===== src/rtl/evt_word_assembler.sv =====
// evt_word_assembler: packs received UART bytes into event words, buffers them
// in a first-word-fall-through FIFO and counts words lost to overflow or timeout.
module evt_word_assembler #(
    parameter int unsigned BYTES_PER_WORD = 4,
    parameter int unsigned MSB_FIRST      = 1,
    parameter int unsigned FIFO_DEPTH     = 8,
    parameter int unsigned TIMEOUT_CYCLES = 12000,
    parameter int unsigned CNT_W          = 16
) (
    input  logic                                clk,
    input  logic                                rst,
    input  logic [7:0]                          rx_data,
    input  logic                                rx_valid,
    output logic [8*BYTES_PER_WORD-1:0]         word_data,
    output logic                                word_valid,
    input  logic                                word_ready,
    output logic [$clog2(FIFO_DEPTH+1)-1:0]     fifo_level,
    output logic [CNT_W-1:0]                    overflow_cnt,
    output logic [CNT_W-1:0]                    timeout_cnt,
    output logic                                drop_pulse
);

    localparam int unsigned WORD_W   = 8 * BYTES_PER_WORD;
    localparam int unsigned IDX_W    = (BYTES_PER_WORD > 1) ? $clog2(BYTES_PER_WORD) : 1;
    localparam int unsigned LAST_IDX = BYTES_PER_WORD - 1;
    localparam int unsigned AW       = $clog2(FIFO_DEPTH);
    localparam int unsigned PTR_W    = AW + 1;
    localparam int unsigned LVL_W    = $clog2(FIFO_DEPTH + 1);
    localparam int unsigned TO_W     = (TIMEOUT_CYCLES > 0) ? $clog2(TIMEOUT_CYCLES + 1) : 1;

    typedef enum logic [0:0] {
        IDLE     = 1'b0,
        ASSEMBLE = 1'b1
    } state_t;

    state_t              state;
    state_t              state_nxt;
    logic [IDX_W-1:0]    byte_idx;
    logic [IDX_W-1:0]    idx_nxt;
    logic [TO_W-1:0]     idle_cnt;
    logic [TO_W-1:0]     idle_nxt;
    logic [WORD_W-1:0]   word_buf;
    logic [WORD_W-1:0]   buf_nxt;
    logic [WORD_W-1:0]   asm_word_c;
    logic                complete_c;
    logic                timeout_c;

    logic [WORD_W-1:0]   mem [FIFO_DEPTH];
    logic [PTR_W-1:0]    wr_ptr;
    logic [PTR_W-1:0]    rd_ptr;
    logic [PTR_W-1:0]    wr_nxt;
    logic [PTR_W-1:0]    rd_nxt;
    logic                full_c;
    logic                pop_c;
    logic                push_c;
    logic                ovf_c;

    // Assembler state register
    always_ff @(posedge clk) begin
        if (rst) begin
            state <= IDLE;
        end else begin
            state <= state_nxt;
        end
    end

    // Next state, byte placement, completion and inter-byte timeout
    always_comb begin
        state_nxt  = state;
        idx_nxt    = byte_idx;
        idle_nxt   = idle_cnt;
        buf_nxt    = word_buf;
        asm_word_c = word_buf;
        complete_c = 1'b0;
        timeout_c  = 1'b0;

        for (int unsigned k = 0; k < BYTES_PER_WORD; k++) begin
            if (byte_idx == IDX_W'(k)) begin
                asm_word_c[((MSB_FIRST != 0) ? (WORD_W - 8 - 8 * k) : (8 * k)) +: 8] = rx_data;
            end
        end

        if (rx_valid) begin
            // A byte always wins over a timeout firing in the same cycle
            idle_nxt = '0;
            if (byte_idx == IDX_W'(LAST_IDX)) begin
                complete_c = 1'b1;
                state_nxt  = IDLE;
                idx_nxt    = '0;
                buf_nxt    = '0;
            end else begin
                state_nxt  = ASSEMBLE;
                idx_nxt    = byte_idx + IDX_W'(1);
                buf_nxt    = asm_word_c;
            end
        end else if (state == ASSEMBLE) begin
            if ((TIMEOUT_CYCLES != 0) && (idle_cnt == TO_W'(TIMEOUT_CYCLES - 1))) begin
                timeout_c = 1'b1;
                state_nxt = IDLE;
                idx_nxt   = '0;
                idle_nxt  = '0;
                buf_nxt   = '0;
            end else begin
                idle_nxt  = idle_cnt + TO_W'(1);
            end
        end
    end

    // Assembler datapath registers
    always_ff @(posedge clk) begin
        if (rst) begin
            byte_idx <= '0;
            idle_cnt <= '0;
            word_buf <= '0;
        end else begin
            byte_idx <= idx_nxt;
            idle_cnt <= idle_nxt;
            word_buf <= buf_nxt;
        end
    end

    // FIFO control: a pop in the completing cycle makes room for the new word
    always_comb begin
        full_c = (wr_ptr[AW] != rd_ptr[AW]) && (wr_ptr[AW-1:0] == rd_ptr[AW-1:0]);
        pop_c  = word_valid && word_ready;
        push_c = complete_c && (!full_c || pop_c);
        ovf_c  = complete_c && full_c && !pop_c;
        wr_nxt = push_c ? (wr_ptr + PTR_W'(1)) : wr_ptr;
        rd_nxt = pop_c  ? (rd_ptr + PTR_W'(1)) : rd_ptr;
    end

    // FIFO storage
    always_ff @(posedge clk) begin
        if (push_c) begin
            mem[wr_ptr[AW-1:0]] <= asm_word_c;
        end
    end

    // Pointers, registered head word/flags and saturating drop counters
    always_ff @(posedge clk) begin
        if (rst) begin
            wr_ptr       <= '0;
            rd_ptr       <= '0;
            fifo_level   <= '0;
            word_valid   <= 1'b0;
            word_data    <= '0;
            overflow_cnt <= '0;
            timeout_cnt  <= '0;
            drop_pulse   <= 1'b0;
        end else begin
            wr_ptr     <= wr_nxt;
            rd_ptr     <= rd_nxt;
            fifo_level <= LVL_W'(wr_nxt - rd_nxt);
            word_valid <= (wr_nxt != rd_nxt);
            // New head is the word being pushed when it lands at the read slot
            if (wr_nxt == rd_nxt) begin
                word_data <= '0;
            end else if (push_c && (rd_nxt == wr_ptr)) begin
                word_data <= asm_word_c;
            end else begin
                word_data <= mem[rd_nxt[AW-1:0]];
            end
            if (ovf_c && (overflow_cnt != '1)) begin
                overflow_cnt <= overflow_cnt + CNT_W'(1);
            end
            if (timeout_c && (timeout_cnt != '1)) begin
                timeout_cnt <= timeout_cnt + CNT_W'(1);
            end
            drop_pulse <= ovf_c || timeout_c;
        end
    end

endmodule

===== config.mk =====
export PLATFORM = ihp-sg13g2
export DESIGN_NAME = evt_word_assembler
export DESIGN_NICKNAME = d
export VERILOG_FILES = /design/src/rtl/evt_word_assembler.sv
export SDC_FILE = /design/constraint.sdc
export NUM_CORES = 1
export LEC_CHECK = 0
export BUFFER_PORTS_ARGS = -buffer_cell sg13g2_buf_2
export CORE_MARGIN = 20
export CORE_UTILIZATION = 55
export CTS_CLUSTER_SIZE = 6
export DETAILED_ROUTE_END_ITERATION = 8
export PLACE_DENSITY = 0.8
export SYNTH_ARGS = -nofsm -noshare
export SYNTH_HDL_FRONTEND = slang
export SYNTH_SLANG_ARGS = --single-unit
export TNS_END_PERCENT = 1

===== constraint.sdc =====
create_clock -name clk -period 1.5 [get_ports clk]
set_input_delay 0.075 -clock clk [delete_from_list [all_inputs] [get_ports clk]]
set_output_delay 0.075 -clock clk [all_outputs]
set_load 0.02 [all_outputs]

==> results.md, run 1 <==
* Status: finished, violations left
* Failing checks: fanout limit, setup timing
* # port buffers at between 80 and 90
* Final setup margin at -0.2421 ns
* Core region area at approximately 65000 um^2
* Yosys reg bits at 383
* Max clock buf depth at 3
* Die ar. at between 80000 and 90000 um^2
* Die width at 297.4 um
* Critical Path RT at 1.75 ns
* Fin crit period at between 1.5 and 2 ns
* DR WL/cell at approximately 32 um
* Metal2 GRT Util at between 20% and 30%
* Commonest cells in the netlist: dfrbpq_1, nor2_1, a21oi_1, nand2_1, o21ai_1
* Row count at 67
* DRT antenna net count at 0
* Max_cap viols at 0
* Setup TNS at -20.78 ns
* Largest stage delay, worst path at around 0.20 ns
* CP bufs+invs at 5
* Leakage power at ~1600 nW
* Cell Count Post-Placement at approximately 2400
* Top post-synthesis cells by area: dfrbpq_1, mux4_1, a21oi_1, o21ai_1, nor2_1
* TritonRoute pass-1 iters at 5
* RSZ-0062 raised after global routing: yes
* All-Layer GR Usage at a little under an eighth
* Via count at around 16000
* Critical Path Slowest Stage Cell: dfrbpq_1
* Cell family with most CP delay: buffers and inverters
* Crit path capture type: flip-flop
* Largest net degree at the start of global routing at 17
* Synth cell types at 36
* Final Instance Area at 47280 um^2
* Final worst path period share at 116.1%
* Power per cell area at 586.3 nW/um^2
* Area grow syn2layout at 29.75%
* Top FF cell, synth: dfrbpq_1
* Final cell count without fillers at 2494
* Io pins at between 80 and 90
* CTS tree: built
* Routed WL at 81040 um
* Initial antenna violation count at 0
* Cell Area, Synth at roughly 36000 um^2
* Element type at the critical path start: flip-flop
* Number of tapcells at 0
* Data arrival, critical path at ~2.0 ns
* Max-fanout violation count at 1
* Fmax at 0.5740 GHz
* Vias in the first global route at 16100
* CTS root buffer: buf_8
* Final Max Slew Viols at 0
* Clock Latency Late Sink at 0.40 ns
* First-pass GRT wire length at 119800 um
* Most numerous cell in the Yosys netlist: dfrbpq_1
* Metal2 WL at ~42000 um
* Num CTS Buffers at between 80 and 90
* Share of cells above drive strength 1 at roughly a fifth
* Hold Vio Cnt, Final at 0
* Global route hottest layer: Metal2
* GR Layer Usage Metal4 at less than 1%
* Area share of the largest cell type after synthesis at around half
* FF+latch area at approximately 19000 um^2
* Synthesis Warnings at 1
* Metal4 routed WL at about 5300 um
* Clock Pin Slew Worst Setup and Hold Paths at 0.02 ns
* Dpl cell area at roughly 42000 um^2
* GPL Wtd Cong at slightly above 0.5
* Syn Inst Count at 1793
* Initial Utilization at 56.02%
* Worst-Margin Slew at between 0.3 and 0.4 ns
* DR iter-0 viols at between 1000 and 1500
* Final layout net count at roughly 2500
* Diode count at 0
* Via/cell ratio at around 6.5
* Die Y at about 300 um
* Slew headroom at roughly 86%
* Metal3 routed WL at ~33000 um
* Post-detail-place hpwl at 55140 um
* # clock sinks at ~380
* Setup CP Type: reg2reg
* Post-synthesis sequential area ratio at around half
* Largest area contributor in the synthesized netlist: dfrbpq_1
* Setup Skew at 0.009363 ns
* # setup viols final at ~220
* Fillcell total at about 2400
* Multi-input gate area at approximately 16000 um^2
* Grt Metal3 use at around 17%
* CP cell instances: xor2_1 -> a221oi_1 -> buf_1 -> buf_2 -> a21oi_2 -> nand4_1 -> buf_2 -> buf_4 -> buf_8 -> nor3_1 -> a21oi_2 -> nor3_2
* Grt ovf at 0
* Worst vdd ir at about 0.023 V
* Critical-path maximum fanout at 8
* # H-tree levels at 4
* Mapped Avg Cell Area at approximately 20 um^2
* HP Class: in2reg
* Remaining DRCs at 0
final timing paths:
check / from / endpoint / slack, ns / cells past startpoint
max reg2reg: wr_ptr[1] / word_data[26] / -0.24 / 12
max: wr_ptr[1] / word_data[26] / -0.24 / 12
min: rx_data[6] / word_buf[22] / 0.08 / 3
min reg2reg: word_buf[5] / word_buf[5] / 0.27 / 1
through the flow:
stage / worst slack, ns / utilization (%) / hold slack [ns] / total power, mW
after global placement: -0.3039 / 64.75 / 0.2644 / 16.37
final: -0.2421 / 72.69 / 0.07742 / 27.72
after floorplan: -0.03878 / - / 0.2553 / 15.95
after global routing: -0.3542 / 72.69 / 0.1005 / 28.23
after detailed placement: -0.2873 / 64.75 / 0.2674 / 16.44
after CTS: -0.1646 / 71.27 / 0.06299 / 27.64
state kept, by name (all words and copies together), names as in the netlist:
register	count
idle_cnt	14
word_data	32
byte_idx	2
mem	256
drop_pulse	1
rd_ptr	4
word_buf	32
word_valid	1
state	1
overflow_cnt	16
fifo_level	4
timeout_cnt	16
wr_ptr	4
power by group:
| group | switching (mW) | internal [mW] | total, mW |
|---|---|---|---|
| clock network | 3.44 | 7.81 | 11.2 |
| registers | 0.190 | 14.3 | 14.5 |
| logic | 0.904 | 1.05 | 1.96 |
| total | 4.53 | 23.2 | 27.7 |
worst register-to-register path: cells and delay by family (launching register included):
family | cells | stage delay [ns]
buffers and inverters | 5 | 0.55
flip-flops | 1 | 0.20
AO/OA/AOI/OAI | 3 | 0.27
XOR/XNOR | 1 | 0.19
AND/OR/NAND/NOR | 3 | 0.39
cells by family after synthesis:
kind of cell    Yosys count  synth area share (%)
simple gates            584                 13.63
flops                   383                 51.50
compound gates          380                 9.780
buf+inv                 226                 5.976
mux                     161                 16.78
xor+xnor                 58                 2.311
other cells               1               0.01992
per-layer routing:
| layer | vias up | share of wire [%] |
|---|---|---|
| Metal1 | 7840 | - |
| Metal2 | 7696 | 52 |
| Metal3 | 718 | 41 |
| Metal4 | 4 | 6.5 |
| Metal5 | - | 0.057 |
cell type report:
class	instances	area share, %
Multi-Input combinational cell	1183	33.73
Timing Repair Buffer	450	12.78
Clock buffer	84	7.772
Sequential cell	383	39.71
Clock inverter	1	0.01151
Tie cell	383	5.880
Inverter	10	0.1151
what timing repair did:
action | CTS | global route
endpoints found under the hold margin | 12 | 0
endpoints found under the setup margin | 299 | 318
setup buffers | 14 | 3
hold buffers | 2 | 0
pin swaps | 28 | 29
gates resized for setup | 74 | 136
cells in the final DEF (no fill, tap or decap), types with 37 or more instances in the layout:
cell type	n
a21oi_1	167
a21oi_2	40
buf_1	162
buf_16	100
buf_2	144
buf_8	92
dfrbpq_1	377
mux4_1	160
nand2_1	128
nand2_2	53
nor2_1	182
nor3_2	37
o21ai_1	164
tiehi	383
Note: power is estimated with default switching activity, not from simulation.
==> inputs of run 2 (changes only) <==
--- a/config.mk
+++ b/config.mk
@@ -5,8 +5,8 @@
 export SDC_FILE = /design/constraint.sdc
 export NUM_CORES = 1
 export LEC_CHECK = 0
+export ABC_AREA = 1
 export BUFFER_PORTS_ARGS = -buffer_cell sg13g2_buf_2
-export CORE_MARGIN = 20
 export CORE_UTILIZATION = 55
 export CTS_CLUSTER_SIZE = 6
 export DETAILED_ROUTE_END_ITERATION = 8
==> results.md, run 2 <==
* Status: finished, violations left
* Failing checks: fanout limit, setup timing
* DRT antenna net count at 0 (unchanged)
* Metal3 routed WL at 30660 um (-7.8%)
* Place WS at -0.2178 ns (+0.06947 ns)
* TritonRoute pass-1 iters at 5 (unchanged)
* Final cell count without fillers at 3036 (+22%)
* Diode count at 0 (unchanged)
* Clock Latency Late Sink at 0.40 ns (about the same)
* Post-detail-place hpwl at 52960 um (-4.0%)
* Dpl cell area at 39900 um^2 (-5.2%)
* Setup TNS at -13.98 ns (+6.802 ns)
* Post-synthesis sequential area ratio at 54.88% (+3.4 points)
* Area grow syn2layout at 30.25%
* R2R cell count at 13 (+1)
* Die width at 284.3 um (-4.4%)
* Reg-to-reg slack, setup at -0.26 ns (about the same)
* Largest area contributor in the synthesized netlist: dfrbpq_1
* Critical Path Slowest Stage Cell: nor4_2
* WP depth at 13 (+1)
* Commonest non-fill, non-tap cell in the layout: tiehi
* Mapped Avg Cell Area at 15.07 um^2 (-26%)
* Metal2 WL at 39070 um (-8.0%)
* Clock Pin Slew Worst Setup and Hold Paths at 0.02 ns (about the same)
* Num CTS Buffers at 81 (unchanged)
* Power per cell area at 608.6 nW/um^2 (+3.8%)
* Element type at the critical path start: flip-flop
* FF-to-FF Start: wr_ptr[2]
* Fin crit period at 1.757 ns (+0.01490 ns)
* CP cell instances: xor2_1 -> nor2_2 -> nand3_1 -> nand2_2 -> nor2_2 -> nand3_1 -> nand2_2 -> xnor2_1 -> inv_1 -> nor4_2 -> buf_8 -> buf_16 -> nor3_1
* # port buffers at 81 (unchanged)
* Via/cell ratio at 5.743 (-12%)
* Final setup margin at -0.2570 ns (-0.01490 ns)
* CP bufs+invs at 3 (-2)
* Top post-synthesis cells by area: dfrbpq_1, o21ai_1, a21oi_1, nand2_1, inv_1
* All-Layer GR Usage at 11.75% (+0.30 points)
* # setup viols final at 110 (-50%)
* Max clock buf depth at 3 (unchanged)
* DR iter-0 viols at 1310 (+1.6%)
* Remaining DRCs at 0 (unchanged)
* Leakage power at 1398 nW (-10%)
* CTS root buffer: buf_8
* Share of cells above drive strength 1 at 15.35% (-5.9 points)
* Fmax at 0.5691 GHz (-0.85%)
* Cell Count Post-Placement at 2912 (+22%)
* HP Class: in2reg
* Core Util, Final at 72.89% (+0.20 points)
* Syn Inst Count at 2268 (+26%)
* Synth cell types at 33 (-8.3%)
* Number of tapcells at 0 (unchanged)
* Die Y at 284.3 um (-4.4%)
* Grt ovf at 0 (unchanged)
* Yosys reg bits at 383 (unchanged)
* Crit path to: word_data[15]
* Final Max Slew Viols at 0 (unchanged)
* Crit path capture type: flip-flop
* RSZ-0062 raised after global routing: yes
* Worst-Margin Slew at 0.3356 ns (-0.003275 ns)
* Top layer in use: Metal5
* Commonest cells in the netlist: dfrbpq_1, o21ai_1, nand2_1, inv_1, a21oi_1
* # H-tree levels at 4 (unchanged)
* Initial Utilization at 55.96% (-0.061 points)
* Cell family with most CP delay: simple AND/OR/NAND/NOR gates
* Largest stage delay, worst path at 0.22 ns (+0.02 ns)
* # clock sinks at 383 (unchanged)
* Slew headroom at 86.62% (+0.13 points)
* Worst vdd ir at 0.02377 V (+2.0%)
* Cell Area, Synth at 34190 um^2 (-6.2%)
* Synthesis Warnings at 1 (unchanged)
* Die ar. at 80840 um^2 (-8.6%)
* Fillcell total at 2516 (+5.4%)
* Worst hold slack at 0.08773 ns (+0.01032 ns)
* Largest net degree at the start of global routing at 17 (unchanged)
* Routed WL at 74330 um (-8.3%)
* Hold Vio Cnt, Final at 0 (unchanged)
* Data arrival, critical path at 2.02 ns (+0.02 ns)
* Initial antenna violation count at 0 (unchanged)
* Critical-path maximum fanout at 8 (unchanged)
* Worst setup path start: wr_ptr[2]
* CTS tree: built
* Via count at 17440 (+7.3%)
* Row count at 65 (-3.0%)
* Final worst path period share at 117.1% (+0.99 points)
* Final Instance Area at 44530 um^2 (-5.8%)
* R2R Path End: word_data[15]
* Top FF cell, synth: dfrbpq_1
* Max-fanout violation count at 1 (unchanged)
* Critical Path RT at 1.76 ns (about the same)
* Tot Pwr at 27.10 mW (-2.2%)
* Setup Skew at 0.006411 ns (-0.002952 ns)
* Final layout net count at 3043 (+22%)
* Core region area at 61090 um^2 (-6.1%)
* Area share of the largest cell type after synthesis at 54.88% (+3.4 points)
* Io pins at 82 (unchanged)
* Metal4 routed WL at 4512 um (-14%)
* Most numerous cell in the Yosys netlist: dfrbpq_1
* GPL Wtd Cong at 0.5153 (+0.12%)
* Setup CP Type: reg2reg
* DR WL/cell at 24.48 um (-25%)
* Most frequent cells in the layout: tiehi, dfrbpq_1, o21ai_1
* First-pass GRT wire length at 114200 um (-4.7%)
* Vias in the first global route at 16780 (+4.2%)
* Largest register FFs at 256 (unchanged)
* Max_cap viols at 0 (unchanged)
## run 2: layer usage
layer	GRT usage [%]	up-vias
Metal2	30.40	7951
Metal3	17.48	721
Metal1	-	8753
Metal4	0.4673	12
Metal5	0	-
## run 2: logic make-up (layout without fill, tap and decap cells)
logic type,Yosys count,after routing,synth area share (%)
DFF,383,383,54.88
buffers and inverters,498,884,9.729
AOI/OAI and AO/OA,630,630,16.99
and+or+nand+nor,720,720,16.82
xor gates and xnor gates,33,33,1.401
muxes,3,3,0.1592
other,1,383,0.02123
## run 2: cell type report
class	instances	area (um^2)	share of cell area, %
Clock inverter	1	5.443	0.01222
Multi-Input combinational cell	1386	12280	27.58
Tie cell	383	2780	6.243
Clock buffer	87	3696	8.300
Timing Repair Buffer	496	5303	11.91
Inverter	300	1682	3.777
Sequential cell	383	18780	42.17
## run 2: worst min-delay path by stage
stage / startpoint / endpoint / depth (start not counted)
after floorplan: word_buf[3] / word_buf[3] / 2
after global placement: word_buf[6] / word_buf[6] / 2
after detailed placement: word_buf[6] / word_buf[6] / 2
after CTS: rx_data[7] / mem[7][23] / 3
after global routing: rx_data[7] / mem[7][23] / 3
final: rx_data[7] / mem[7][23] / 3
## run 2: power by group
group	switching, mW	total (mW)	internal [mW]
Combinational	1.09	1.73	0.637
Sequential	0.0861	14.1	14.0
Clock	3.45	11.3	7.83
## run 2: worst register-to-register path, stage delays in order, from the launching register on
cell and delay [ns]:
dfrbpq_1 0.20, xor2_1 0.16, nor2_2 0.06, nand3_1 0.07, nand2_2 0.07, nor2_2 0.10
nand3_1 0.15, nand2_2 0.08, xnor2_1 0.12, inv_1 0.09, nor4_2 0.22, buf_8 0.17
buf_16 0.10, nor3_1 0.03
## run 2: timing repair
action,CTS,global route
setup buffers,24,14
hold buffers,2,0
endpoints found under the hold margin,4,0
pin swaps,10,18
endpoints found under the setup margin,143,336
resized for setup,29,120
==> inputs of run 3 (changes only) <==
--- a/config.mk
+++ b/config.mk
@@ -11,6 +11,7 @@
 export CTS_CLUSTER_SIZE = 6
 export DETAILED_ROUTE_END_ITERATION = 8
 export PLACE_DENSITY = 0.8
+export SETUP_SLACK_MARGIN = 0.1
 export SYNTH_ARGS = -nofsm -noshare
 export SYNTH_HDL_FRONTEND = slang
 export SYNTH_SLANG_ARGS = --single-unit
==> results.md, run 3 (same netlist as run 2, synthesis figures left out) <==
* Element type at the critical path start: flip-flop
* Worst-Margin Slew at 0.3854 ns (+0.04988 ns)
* # clock sinks at 383 (unchanged)
* RSZ-0062 raised after global routing: yes
* Hold Vio Cnt, Final at 0 (unchanged)
* Final Instance Area at 45310 um^2 (+1.8%)
* Area grow syn2layout at 32.53%
* DR WL/cell at 25.33 um (+3.4%)
* Worst setup path start: wr_ptr[2]
* Cell family with most CP delay: simple AND/OR/NAND/NOR gates
* Crit path to: word_data[15]
* Max-fanout violation count at 1 (unchanged)
* Row count at 65 (unchanged)
* Routed WL at 76770 um (+3.3%)
* Via/cell ratio at 5.827 (+1.5%)
* Max_cap viols at 0 (unchanged)
* Die ar. at 80840 um^2 (unchanged)
* Vias in the first global route at 16830 (+0.26%)
* Place WS at -0.2178 ns (unchanged)
* Setup TNS at -18.80 ns (-4.818 ns)
* CP bufs+invs at 6 (+3)
* Die width at 284.3 um (unchanged)
* Most frequent cells in the layout: tiehi, dfrbpq_1, o21ai_1
* Max clock buf depth at 3 (unchanged)
* Critical Path Slowest Stage Cell: nor4_2
* Initial antenna violation count at 0 (unchanged)
* # H-tree levels at 4 (unchanged)
* Final Max Slew Viols at 0 (unchanged)
* # setup viols final at 126 (+15%)
* Largest stage delay, worst path at 0.22 ns (about the same)
* Fin crit period at 1.933 ns (+0.1764 ns)
* Failing checks: fanout limit, setup timing
* Setup CP Type: reg2reg
* Critical-path maximum fanout at 8 (unchanged)
* R2R Path End: word_data[15]
* Status: finished, violations left
* DRT antenna net count at 0 (unchanged)
* Dpl cell area at 39900 um^2 (unchanged)
* R2R cell count at 15 (+2)
* Largest net degree at the start of global routing at 17 (unchanged)
* WP depth at 15 (+2)
* Diode count at 0 (unchanged)
* GPL Wtd Cong at 0.5153 (unchanged)
* Grt ovf at 0 (unchanged)
* Critical Path RT at 1.76 ns (about the same)
* Number of tapcells at 0 (unchanged)
* CTS tree: built
* First-pass GRT wire length at 114400 um (+0.16%)
* Final setup margin at -0.4335 ns (-0.1764 ns)
* Post-detail-place hpwl at 52960 um (unchanged)
* TritonRoute pass-1 iters at 5 (unchanged)
* Data arrival, critical path at 2.19 ns (+0.17 ns)
* Num CTS Buffers at 81 (unchanged)
* Slew headroom at 84.63% (-2.0 points)
* Setup Skew at 0.007179 ns (+0.0007679 ns)
* Power per cell area at 598.9 nW/um^2 (-1.6%)
* Die Y at 284.3 um (unchanged)
* Io pins at 82 (unchanged)
* Crit path capture type: flip-flop
* Commonest non-fill, non-tap cell in the layout: tiehi
* FF-to-FF Start: wr_ptr[2]
* Reg-to-reg slack, setup at -0.43 ns (-0.18 ns)
* # port buffers at 81 (unchanged)
* DR iter-0 viols at 1342 (+2.4%)
* Final layout net count at 3038 (-0.16%)
* Final worst path period share at 128.9% (+12 points)
* Clock Pin Slew Worst Setup and Hold Paths at 0.02 ns (about the same)
* Initial Utilization at 55.96% (unchanged)
* Via count at 17660 (+1.3%)
* Tot Pwr at 27.13 mW (+0.13%)
* Clock Latency Late Sink at 0.40 ns (about the same)
* CTS root buffer: buf_8
* Worst hold slack at 0.07486 ns (-0.01288 ns)
* Share of cells above drive strength 1 at 17.58% (+2.2 points)
* Leakage power at 1388 nW (-0.69%)
* CP cell instances: xor2_1 -> nor2_2 -> nand3_1 -> nand2_2 -> nor2_2 -> nand3_1 -> buf_2 -> buf_1 -> buf_1 -> xnor2_1 -> inv_1 -> nor4_2 -> buf_8 -> buf_16 -> nor3_1
* All-Layer GR Usage at 11.78% (+0.032 points)
* Largest register FFs at 256 (unchanged)
* Core region area at 61090 um^2 (unchanged)
* Fmax at 0.5172 GHz (-9.1%)
* HP Class: in2reg
* Remaining DRCs at 0 (unchanged)
* Worst vdd ir at 0.03014 V (+27%)
-- run 3: final cells by class --
cell class | instances | area, um^2
clock inverters | 1 | 5.443
inverters | 300 | 1684
flip-flops and latches | 383 | 18790
clock buffers | 87 | 3696
tie cells | 383 | 2780
fillers | 2399 | 15780
repair buffers | 491 | 5922
multi-input cells | 1386 | 12430
-- run 3: metrics by stage --
step | cells | util [%]
floorplan | 2650 | -
global placement | 2912 | 65.32
detailed placement | 2912 | 65.32
CTS | 3026 | 71.98
global route | 3031 | 74.17
finish | 3031 | 74.17
-- run 3: worst min path at each step --
stage                      startpoint           to  slack, ns  depth (start not counted)
after floorplan           word_buf[3]  word_buf[3]       0.26                          2
after global placement    word_buf[6]  word_buf[6]       0.27                          2
after detailed placement  word_buf[6]  word_buf[6]       0.27                          2
after CTS                  rx_data[7]   mem[7][23]       0.06                          3
after global routing       rx_data[0]   mem[7][24]       0.04                          3
final                      rx_data[0]   mem[7][24]       0.07                          3
-- run 3: what timing repair did --
item,4_1_cts,5_1_grt
setup endpoints to repair,271,367
pin swaps,10,19
setup buffers,24,5
hold buffers,2,0
endpoints found under the hold margin,4,0
gates resized for setup,35,250
-- run 3: metal layers --
metal	wire [um]	vias up	track usage (%)
Metal5	60	-	0
Metal4	5289	14	0.5788
Metal3	31200	867	17.54
Metal2	40210	8028	30.37
Metal1	-	8752	-
-- run 3: power by group --
part / internal (mW) / total, mW / switching [mW]
clock network: 7.83 / 11.3 / 3.45
logic: 0.642 / 1.76 / 1.12
registers: 14.0 / 14.1 / 0.0866
total: 22.5 / 27.1 / 4.66
-- run 3: worst min-delay path, cell delays in order --
cell,delay (ns)
buf_2,0.14
a21oi_2,0.14
o21ai_1,0.08
